===== src/rtl/led_frame_capture_buffer.sv =====
// Double-banked LED frame capture: beats indexed by loop_count fill a shadow bank,
// and a complete frame is committed atomically to the active bank when CTS is granted.
module led_frame_capture_buffer #(
  parameter int DATA_W = 48,
  parameter int NUM_CH = 4,
  parameter int IDX_W  = 2
) (
  input  logic                     sys_clk,
  input  logic                     sys_resetb,
  input  logic                     init,
  input  logic                     data_valid,
  output logic                     data_ready,
  input  logic [IDX_W-1:0]         loop_count,
  input  logic [DATA_W-1:0]        DATA_i,
  input  logic                     CTS,
  input  logic                     error_flag,
  output logic [NUM_CH*DATA_W-1:0] DATA_output,
  output logic [NUM_CH-1:0]        loaded_mask,
  output logic                     frame_valid,
  output logic                     commit_pulse,
  output logic                     beat_err
);

  typedef enum logic [1:0] {
    IDLE,
    FILL,
    PEND
  } state_t;

  state_t                    state;
  logic [NUM_CH*DATA_W-1:0]  shadow;
  logic [NUM_CH-1:0]         beat_hit;
  logic                      in_range;
  logic                      dup_hit;
  logic                      completes;

  // One-hot decode of the beat target; all zeros means loop_count is out of range.
  // NOTE: every always_comb output gets a default first so no latch is inferred.
  always_comb begin
    beat_hit = '0;
    for (int k = 0; k < NUM_CH; k++) begin
      beat_hit[k] = (loop_count == IDX_W'(k));
    end
  end

  assign in_range   = |beat_hit;
  assign dup_hit    = |(beat_hit & loaded_mask);
  assign completes  = &(loaded_mask | beat_hit);
  assign data_ready = (state == FILL);

  // NOTE: sequential state uses non-blocking assignments only, so every register
  // samples pre-edge values regardless of statement order.
  // NOTE: both banks are reset because downstream decoders must see all-zero data
  // until the first commit; this costs a reset on every storage bit.
  always_ff @(posedge sys_clk or negedge sys_resetb) begin
    if (!sys_resetb) begin
      state        <= IDLE;
      shadow       <= '0;
      DATA_output  <= '0;
      loaded_mask  <= '0;
      frame_valid  <= 1'b0;
      commit_pulse <= 1'b0;
      beat_err     <= 1'b0;
    end else begin
      commit_pulse <= 1'b0;
      beat_err     <= 1'b0;
      if (init) begin
        shadow      <= '0;
        DATA_output <= '0;
        loaded_mask <= '0;
        frame_valid <= 1'b0;
        state       <= FILL;
      end else begin
        case (state)
          IDLE: ;
          FILL: begin
            if (error_flag) begin
              loaded_mask <= '0;
            end else if (data_valid) begin
              if (in_range) begin
                for (int k = 0; k < NUM_CH; k++) begin
                  if (beat_hit[k]) shadow[k*DATA_W +: DATA_W] <= DATA_i;
                end
                loaded_mask <= loaded_mask | beat_hit;
                beat_err    <= dup_hit;
                if (completes) state <= PEND;
              end else begin
                beat_err <= 1'b1;
              end
            end
          end
          PEND: begin
            // Beats are not accepted here, so they neither load nor flag errors.
            if (error_flag) begin
              loaded_mask <= '0;
              state       <= FILL;
            end else if (CTS) begin
              DATA_output  <= shadow;
              loaded_mask  <= '0;
              frame_valid  <= 1'b1;
              commit_pulse <= 1'b1;
              state        <= FILL;
            end
          end
          default: state <= IDLE;
        endcase
      end
    end
  end

endmodule


===== config.mk =====
export PLATFORM = ihp-sg13g2
export DESIGN_NAME = led_frame_capture_buffer
export DESIGN_NICKNAME = d
export VERILOG_FILES = /design/src/rtl/led_frame_capture_buffer.sv
export SDC_FILE = /design/constraint.sdc
export NUM_CORES = 1
export LEC_CHECK = 0
export BUFFER_PORTS_ARGS = -buffer_cell sg13g2_buf_2
export CORE_MARGIN = 20
export CORE_UTILIZATION = 35
export CTS_CLUSTER_SIZE = 7
export DETAILED_ROUTE_END_ITERATION = 7
export MAX_ROUTING_LAYER = Metal4
export PLACE_DENSITY = 0.62
export SYNTH_ARGS = -nofsm -noshare
export SYNTH_HDL_FRONTEND = slang
export SYNTH_SLANG_ARGS = --single-unit

===== constraint.sdc =====
create_clock -name sys_clk -period 1.4 [get_ports sys_clk]
set_input_delay 0.07 -clock sys_clk [delete_from_list [all_inputs] [get_ports sys_clk]]
set_output_delay 0.07 -clock sys_clk [all_outputs]
set_load 0.1 [all_outputs]

==> metrics, run 1 <==
crit path DAT 1.48 ns; Die ar. 111300 um^2; Crit path max-delay family simple AND/OR/NAND/NOR gates; Longest Clk Path Bufs 3; post-synth top area cell dfrbpq_1; hold path cells 4; DRT antenna net count 0; Clock Skew 0.007052 ns; setup_tns 0 ns; synth unique cells 27; Num CTS Buffers 74; Yosys top cell area share 63.78%; port bufs 255; max-fanout violation count 1; Peak VDD IR 0.02247 V; initial antenna violation count 0; Fin. Hold Viols 0; prevailing post-synth register cell dfrbpq_1; syn_area_per_cell 17.54 um^2; Comb pwr share 2.9%; Buf/Inv on CP 2; dominant cells by area after synthesis dfrbpq_1 (64%), nand2_1 (14%), o21ai_1 (6.0%); Fillers 4950; post-route insts no fill 2250; dpl cells 2119; CTS tree built; Slew @ Worst Pin 0.3247 ns; CP required 1.58 ns; Final Max Tran Viols 0; I/O pin count 256; htree depth 4; sw frac 15.00%; DRT iter0 DRCs 509; crit path capture type flop; period utilization 92.38%; Routed WL 68790 um; sequential cell fraction of total power 54.2%; total core area 84250 um^2; row count 76; count of final setup violators 0; Worst Path Class, Setup reg2reg; total number of yosys warnings 1; CP max FO 8; Clock power frac 42.9%; Avg WL per Cell 30.57 um; DR DRC count 0; largest net degree at the start of global routing 17; Final min period 1.293 ns; worst path cell trace nand2b_2 > nor3_2 > buf_8 > buf_1 > nand2_1 > a21oi_1; Yosys reg bits 393; Die X 333.7 um; run status finished with violations; die height 333.7 um; Leak 3.167 uW; latest clock arrival within the worst-skew pair 0.32 ns; n_taps 0; final RePlAce weighted congestion 0.6825; Reg clk slew, reported paths 0.02 ns; DPL Wire Length 53450 um; Tot GR Track Use 11.02%; slowest stage delay, CP 0.22 ns; sequential area share after synthesis 63.78%; Pre-Repair DR Iteration Count 5; clk root buf buf_16; Net Switching 4258 uW; slowest stage cell, crit path nand2b_2; drt via density 5.871; area growth from synthesis to layout 24.59%; Starting Density 35.83%; Hold Path Class in2reg; Cell Pwr Density 754.9 nW/um^2; share of cells above drive strength 1 18.36%; maximum operating frequency 0.7732 GHz; unrepaired setup endpoints after global routing no; Overflow after GRT 0; Cells after Synth 1721; post-CTS setup buffer count 0; Slew headroom 87.05%; via count 13210; max-cap check violation count 0; Syn Nets 1777; CP Depth 6; Worst Reg-to-Reg Cells 6; Inserted Diodes 0; nets 2299; global-route wire length before repair 103700 um; failing checks max-fanout violations; clk sinks 393; synthesized area 30190 um^2; startpoint types flop; Power Internal 24130 uW; vias in the first global route 14170
## cells by family after synthesis
group / synth area share (%)
compound gates: 11.97
flops: 63.78
buf+inv: 8.943
simple gates: 15.06
mux: 0.2464
## final timing paths
kind | from | endpoint | slack (ns)
min | error_flag | frame_valid$_DFFE_PN0P_ | 0.07
max reg2reg | state[1]$_DFFE_PN0P_ | shadow[48]$_DFFE_PN0P_ | 0.11
min reg2reg | DATA_output[73]$_DFFE_PN0P_ | DATA_output[73]$_DFFE_PN0P_ | 0.28
min in group asynchronous | sys_resetb | DATA_output[96]$_DFFE_PN0P_ | 0.17
max | state[1]$_DFFE_PN0P_ | shadow[48]$_DFFE_PN0P_ | 0.11
max in group asynchronous | sys_resetb | DATA_output[110]$_DFFE_PN0P_ | 0.75
## layout make-up
cell class / count / area (um^2) / area share (%)
inverters: 201 / 1100 / 2.923
clock inverters: 1 / 5.443 / 0.01447
multi-input cells: 1012 / 8241 / 21.91
clock buffers: 82 / 3720 / 9.889
flip-flops and latches: 393 / 19250 / 51.19
repair buffers: 561 / 5294 / 14.08
## per-layer routing
layer | wire length, um | part of all wire [%] | vias to the layer above | track usage (%)
Metal1 | - | - | 6806 | -
Metal2 | 35200 | 51 | 6263 | 18.77
Metal3 | 32800 | 48 | 140 | 13.57
Metal4 | 800 | 1.2 | 0 | 0.03041
Metal5 | 0 | 0 | - | -
## registers in the layout, summed over array words and instances (netlist names)
signal	flops
beat_err	1
frame_valid	1
commit_pulse	1
loaded_mask	4
DATA_output	192
shadow	192
state	2
## layout by cell type (no fill, tap or decap), drive strengths merged, types with 3 or more instances in the layout
master and n:
buf 595, nand2 578, nor2b 4, nor2 5, nand4 4, or2 4
nor3 5, dfrbpq 393, and2 5, nand2b 4, o21ai 198, nand3 3
inv 202, dlygate4sd3 48, a21oi 194
## worst register-to-register path: stages, from the launching register on
cell and delay (ns):
dfrbpq_1 0.20, nand2b_2 0.22, nor3_2 0.19, buf_8 0.14, buf_1 0.21, nand2_1 0.11
a21oi_1 0.08
## synthesized netlist by cell type (all sizes together) (2+ instances only)
cell    instances
or2             4
inv           201
dfrbpq        393
nand4           4
nand2         578
nor2            5
nor2b           4
a21oi         194
and2            5
o21ai         198
nor3            5
buf           115
nand3           3
mux2            2
nand2b          4
a221oi          2
## power by group through the flow
stage	combinational [uW]	clock, uW	sequential, uW
6_report	824	12200	15400
5_1_grt	907	12700	15400
4_1_cts	830	12300	15400
3_5_place_dp	739	0	15500
3_3_place_gp	727	0	15500
2_1_floorplan	290	0	15500
## per-stage QoR
step | instance area [um^2] | hold WS [ns] | total power, uW | utilization [%] | setup WS [ns]
2_1_floorplan | 30190 | 0.1670 | 15810 | - | 0.2976
4_1_cts | 37610 | 0.01678 | 28520 | 44.63 | 0.01179
6_report | 37610 | 0.06816 | 28400 | 44.64 | 0.1067
5_1_grt | 37610 | 0.04979 | 29020 | 44.64 | 0.001581
3_3_place_gp | 33090 | 0.2635 | 16240 | 39.27 | 0.1041
3_5_place_dp | 33100 | 0.2649 | 16250 | 39.28 | 0.01815
## what timing repair did
item | in CTS | in global routing
setup endpoints to repair | 0 | 108
hold buffers | 48 | 0
resized for setup | 0 | 2
hold endpoints to repair | 192 | 0
Power figures use the tool's default switching activity.
==> run 2, diff against run 1 <==
--- a/config.mk
+++ b/config.mk
@@ -6,12 +6,14 @@
 export NUM_CORES = 1
 export LEC_CHECK = 0
 export BUFFER_PORTS_ARGS = -buffer_cell sg13g2_buf_2
+export CELL_PAD_IN_SITES_DETAIL_PLACEMENT = 1
+export CELL_PAD_IN_SITES_GLOBAL_PLACEMENT = 2
 export CORE_MARGIN = 20
 export CORE_UTILIZATION = 35
 export CTS_CLUSTER_SIZE = 7
 export DETAILED_ROUTE_END_ITERATION = 7
 export MAX_ROUTING_LAYER = Metal4
-export PLACE_DENSITY = 0.62
+export PLACE_DENSITY = 0.82
 export SYNTH_ARGS = -nofsm -noshare
 export SYNTH_HDL_FRONTEND = slang
 export SYNTH_SLANG_ARGS = --single-unit
==> metrics, run 2 (synthesized netlist as in run 1, its figures left out) <==
most frequent cell on the critical path buf_1; placed inst area 33210 um^2 (+0.33%); Hold Crit Start loop_count[1]; Cell Pwr Density 754.8 nW/um^2 (about the same); Worst Path Class, Setup in2reg; Routed WL 73990 um (+7.6%); Leak 2.963 uW (-6.5%); failing checks max-fanout violations; DR DRC count 0 (unchanged); max-cap check violation count 0 (unchanged); DRT antenna net count 0 (unchanged); via count 13250 (+0.31%); DPL Wire Length 56710 um (+6.1%); row count 76 (unchanged); slowest stage cell, crit path dlygate4sd3_1; DRT iter0 DRCs 507 (-0.39%); crit path capture type flop; count of final setup violators 0 (unchanged); Final Max Tran Viols 0 (unchanged); Final min period 1.307 ns (+0.01371 ns); Avg WL per Cell 32.70 um (+6.9%); Fillers 5581 (+13%); n_taps 0 (unchanged); clk root buf buf_16; Die X 333.7 um (unchanged); slowest stage delay, CP 0.39 ns (+0.17 ns); worst path cell trace dlygate4sd3_1 > buf_2 > buf_2 > buf_1 > buf_1 > buf_1 > a21oi_1; Reg clk slew, reported paths 0.02 ns (about the same); Crit path max-delay family buffers and inverters; Hold Slack 0.06220 ns (-0.005959 ns); unrepaired setup endpoints after global routing no; I/O pin count 256 (unchanged); CP required 1.58 ns (about the same); Slew @ Worst Pin 0.3651 ns (+0.04042 ns); clk sinks 393 (unchanged); most frequent cells in the layout nand2_1 (578), dfrbpq_1 (393), buf_2 (300), inv_1 (201), o21ai_1 (198); nets 2312 (+0.57%); finished layout cell area 37840 um^2 (+0.59%); Clock Skew 0.008595 ns (+0.001543 ns); vias in the first global route 14630 (+3.2%); Tot GR Track Use 11.81% (+0.80 points); setup_tns 0 ns (unchanged); latest clock arrival within the worst-skew pair 0.31 ns (about the same); Pre-Repair DR Iteration Count 5 (unchanged); Fin. Hold Viols 0 (unchanged); Longest Clk Path Bufs 3 (unchanged); Slew headroom 85.44% (-1.6 points); maximum operating frequency 0.7651 GHz (-1.0%); max-fanout violation count 1 (unchanged); Overflow after GRT 0 (unchanged); total core area 84250 um^2 (unchanged); Die ar. 111300 um^2 (unchanged); Starting Density 35.83% (unchanged); share of cells above drive strength 1 18.47% (+0.12 points); Inserted Diodes 0 (unchanged); Hold Path Class in2reg; commonest non-fill, non-tap cell in the layout nand2_1; Peak VDD IR 0.02449 V (+9.0%); worst r2r src state[1]$_DFFE_PN0P_; htree depth 4 (unchanged); startpoint types input pin; final RePlAce weighted congestion 0.6537 (-4.2%); global-route wire length before repair 111200 um (+7.2%); drt via density 5.855 (-0.27%); Critical Path Start init; largest net degree at the start of global routing 17 (unchanged); Buf/Inv on CP 6 (+4); area growth from synthesis to layout 25.33%; Overall Power 28560 uW (+0.57%); initial antenna violation count 0 (unchanged); port bufs 255 (unchanged); CP max FO 8 (unchanged); CTS tree built; run status finished with violations; Num CTS Buffers 74 (unchanged); period utilization 93.36% (+0.98 points); largest registers DATA_output: 192 flops, shadow: 192 flops, loaded_mask: 4 flops; crit path DAT 1.49 ns (about the same); die height 333.7 um (unchanged)
run 2: per-layer routing:
metal	vias to the layer above	GRT usage [%]	routed length (um)
Metal3	112	13.39	32430
Metal5	-	-	0
Metal4	0	0.01900	612
Metal2	6319	21.61	40950
Metal1	6819	-	-
run 2: metrics by stage:
step | util (%) | cells | setup slack (ns)
after floorplan | - | 1721 | 0.2976
after global placement | 39.41 | 2123 | -0.002072
after detailed placement | 39.41 | 2123 | -0.06312
after CTS | 44.87 | 2260 | 0.04644
after global routing | 44.91 | 2263 | 0.01113
final | 44.91 | 2263 | 0.09299
run 2: path summary, 6_finish.rpt:
| path | to | slack, ns | cells past startpoint |
|---|---|---|---|
| worst min-delay path | beat_err$_DFF_PN0_ | 0.06 | 3 |
| worst min register to register | DATA_output[176]$_DFFE_PN0P_ | 0.28 | 2 |
| worst max-delay path | shadow[101]$_DFFE_PN0P_ | 0.09 | 7 |
| max in group asynchronous | DATA_output[120]$_DFFE_PN0P_ | 0.73 | 4 |
| worst max register to register | shadow[159]$_DFFE_PN0P_ | 0.12 | 8 |
| min in group asynchronous | DATA_output[46]$_DFFE_PN0P_ | 0.09 | 1 |
run 2: area by class of cell:
cell class | instances | area (um^2) | area share [%]
Timing Repair Buffer | 574 | 5523 | 14.60
Multi-Input combinational cell | 1012 | 8236 | 21.77
Clock buffer | 82 | 3720 | 9.831
Sequential cell | 393 | 19250 | 50.88
Inverter | 201 | 1100 | 2.906
Clock inverter | 1 | 5.443 | 0.01439
run 2: power breakdown:
group	internal [uW]	total [uW]	switching, uW
registers	15400	15400	42.2
logic	302	857	555
clock network	8490	12300	3810
run 2: worst reg2reg max path: stages, from the launching register on:
cell and delay, ns:
dfrbpq_1 0.20, nand2b_1 0.11, buf_4 0.11, buf_1 0.08, nor3_2 0.13, buf_8 0.13
buf_1 0.19, nand2_1 0.11, a21oi_1 0.08
run 2: repair_timing:
item                                    4_1_cts  5_1_grt
gates resized for setup                       0        3
endpoints found under the hold margin       193        0
pin swaps                                     1        0
setup buffers                                 5        3
hold buffers                                 49        0
endpoints found under the setup margin       90       22
==> run 3, diff against run 2 <==
--- a/config.mk
+++ b/config.mk
@@ -9,11 +9,11 @@
 export CELL_PAD_IN_SITES_DETAIL_PLACEMENT = 1
 export CELL_PAD_IN_SITES_GLOBAL_PLACEMENT = 2
 export CORE_MARGIN = 20
-export CORE_UTILIZATION = 35
+export CORE_UTILIZATION = 38
 export CTS_CLUSTER_SIZE = 7
 export DETAILED_ROUTE_END_ITERATION = 7
 export MAX_ROUTING_LAYER = Metal4
-export PLACE_DENSITY = 0.82
+export PLACE_DENSITY = 0.88
 export SYNTH_ARGS = -nofsm -noshare
 export SYNTH_HDL_FRONTEND = slang
 export SYNTH_SLANG_ARGS = --single-unit
==> metrics, run 3 (synthesized netlist as in run 1, its figures left out) <==
FF+latch area 19250 um^2 (unchanged); largest net degree at the start of global routing 17 (unchanged); CTS tree built; clk sinks 393 (unchanged); Routed WL 73530 um (-0.63%); vias in the first global route 14520 (-0.75%); Critical Path Start state[1]$_DFFE_PN0P_; Final min period 1.294 ns (-0.01255 ns); nets 2304 (-0.35%); multi-input logic area 8236 um^2 (unchanged); period utilization 92.46% (-0.90 points); most frequent cells in the layout nand2_1 (578), dfrbpq_1 (393), buf_2 (313), inv_1 (201), o21ai_1 (198); via count 13270 (+0.18%); CP required 1.57 ns (about the same); dpl ws 0.02621 ns (+0.08933 ns); worst r2r src state[1]$_DFFE_PN0P_; count of final setup violators 0 (unchanged); n_taps 0 (unchanged); die height 321.9 um (-3.5%); max-cap check violation count 0 (unchanged); Longest Clk Path Bufs 3 (unchanged); worst path cell trace nor2b_2 > nand2_1 > or2_1 > buf_4 > buf_2 > buf_1 > o21ai_1; global-route wire length before repair 110200 um (-0.93%); Leak 2.540 uW (-14%); htree depth 4 (unchanged); maximum operating frequency 0.7725 GHz (+0.97%); Hold Path Class in2async; Fillers 5094 (-8.7%); uppermost layer routed Metal4; Tot GR Track Use 12.65% (+0.84 points); fin worst setup slack 0.1055 ns (+0.01255 ns); Avg WL per Cell 32.61 um (-0.28%); I/O pin count 256 (unchanged); slowest stage delay, CP 0.22 ns (-0.17 ns); Inserted Diodes 0 (unchanged); startpoint types flop; Num CTS Buffers 74 (unchanged); Cell Pwr Density 756.4 nW/um^2 (+0.22%); final RePlAce weighted congestion 0.6468 (-1.1%); Starting Density 38.89% (+3.1 points); commonest non-fill, non-tap cell in the layout nand2_1; CP max FO 8 (unchanged); Fin. Hold Viols 0 (unchanged); initial antenna violation count 0 (unchanged); port bufs 255 (unchanged); total core area 77620 um^2 (-7.9%); Pre-Repair DR Iteration Count 5 (unchanged); Crit path max-delay family buffers and inverters; drt via density 5.886 (+0.54%); DRT antenna net count 0 (unchanged); Overflow after GRT 0 (unchanged); DRT iter0 DRCs 548 (+8.1%); DPL Wire Length 56290 um (-0.74%); setup_tns 0 ns (unchanged); unrepaired setup endpoints after global routing yes; routed length on Metal3 31440 um (-3.1%); DRT Metal2 WL 41270 um (+0.78%); crit path DAT 1.46 ns (-0.03 ns); Worst Path Class, Setup reg2reg; largest registers DATA_output: 192 flops, shadow: 192 flops, loaded_mask: 4 flops; row count 73 (-3.9%); area growth from synthesis to layout 24.75%; Hold Slack 0.06810 ns (+0.005899 ns); failing checks max-fanout violations; finished layout cell area 37660 um^2 (-0.47%); Peak VDD IR 0.02111 V (-14%); Die X 321.9 um (-3.5%); slowest stage cell, crit path dfrbpq_1; DR DRC count 0 (unchanged); Die ar. 103600 um^2 (-7.0%); share of cells above drive strength 1 18.71% (+0.24 points); Slew @ Worst Pin 0.3371 ns (-0.02795 ns); run status finished with violations; Buf/Inv on CP 3 (-3); placed inst area 33110 um^2 (-0.29%); clk root buf buf_16; Clock Skew 0.006498 ns (-0.002097 ns); max-fanout violation count 1 (unchanged); Slew headroom 86.55% (+1.1 points); latest clock arrival within the worst-skew pair 0.31 ns (about the same); Final Max Tran Viols 0 (unchanged); Reg clk slew, reported paths 0.02 ns (about the same); Metal4 WL 816 um (+33%); crit path capture type flop
-- run 3: cell types whose count changed in the layout (fill, tap and decap cells not counted), sizes merged --
cell	previous run	this run
buf	607	600
dlygate4sd3	49	48
-- run 3: repair_timing --
item	in CTS	in global routing
resized for setup	0	6
hold buffers	48	0
setup buffers	0	3
setup endpoints to repair	0	47
hold endpoints to repair	192	0
-- run 3: layer usage --
metal | vias up | GRT usage, %
Metal1 | 6794 | -
Metal2 | 6357 | 23.60
Metal3 | 123 | 13.94
Metal4 | 0 | 0.07848
Metal5 | - | -
-- run 3: power breakdown --
group,internal (uW),switching (uW)
logic,291,551
clock network,8490,3750
registers,15400,42.4
-- run 3: path summary, 6_finish.rpt --
check / endpoint / slack, ns / depth (start not counted)
worst max-delay path: DATA_output[12]$_DFFE_PN0P_ / 0.11 / 7
worst min-delay path: DATA_output[46]$_DFFE_PN0P_ / 0.07 / 1
worst max register to register: DATA_output[12]$_DFFE_PN0P_ / 0.11 / 7
worst min register to register: DATA_output[1]$_DFFE_PN0P_ / 0.28 / 2
max in group asynchronous: shadow[153]$_DFFE_PN0P_ / 0.47 / 5
min in group sys_clk: frame_valid$_DFFE_PN0P_ / 0.09 / 4
-- run 3: final cells by class --
class,count,area share [%]
inverters,201,2.920
clock inverters,1,0.01445
flip-flops and latches,393,51.12
repair buffers,566,14.20
clock buffers,82,9.877
multi-input cells,1012,21.87
-- run 3: worst reg2reg max path: cells and delay by family, from the launching register on --
family / cells / stage delay [ns]
and+or+nand+nor: 3 / 0.39
buffers and inverters: 3 / 0.41
DFF: 1 / 0.22
AOI/OAI and AO/OA: 1 / 0.14
-- run 3: metrics by stage --
step	utilization, %	total power [uW]	cells
finish	48.52	28490	2255
global route	48.52	29070	2255
CTS	48.47	28570	2252
detailed placement	42.66	16270	2121
global placement	42.65	16240	2120
floorplan	-	15810	1721
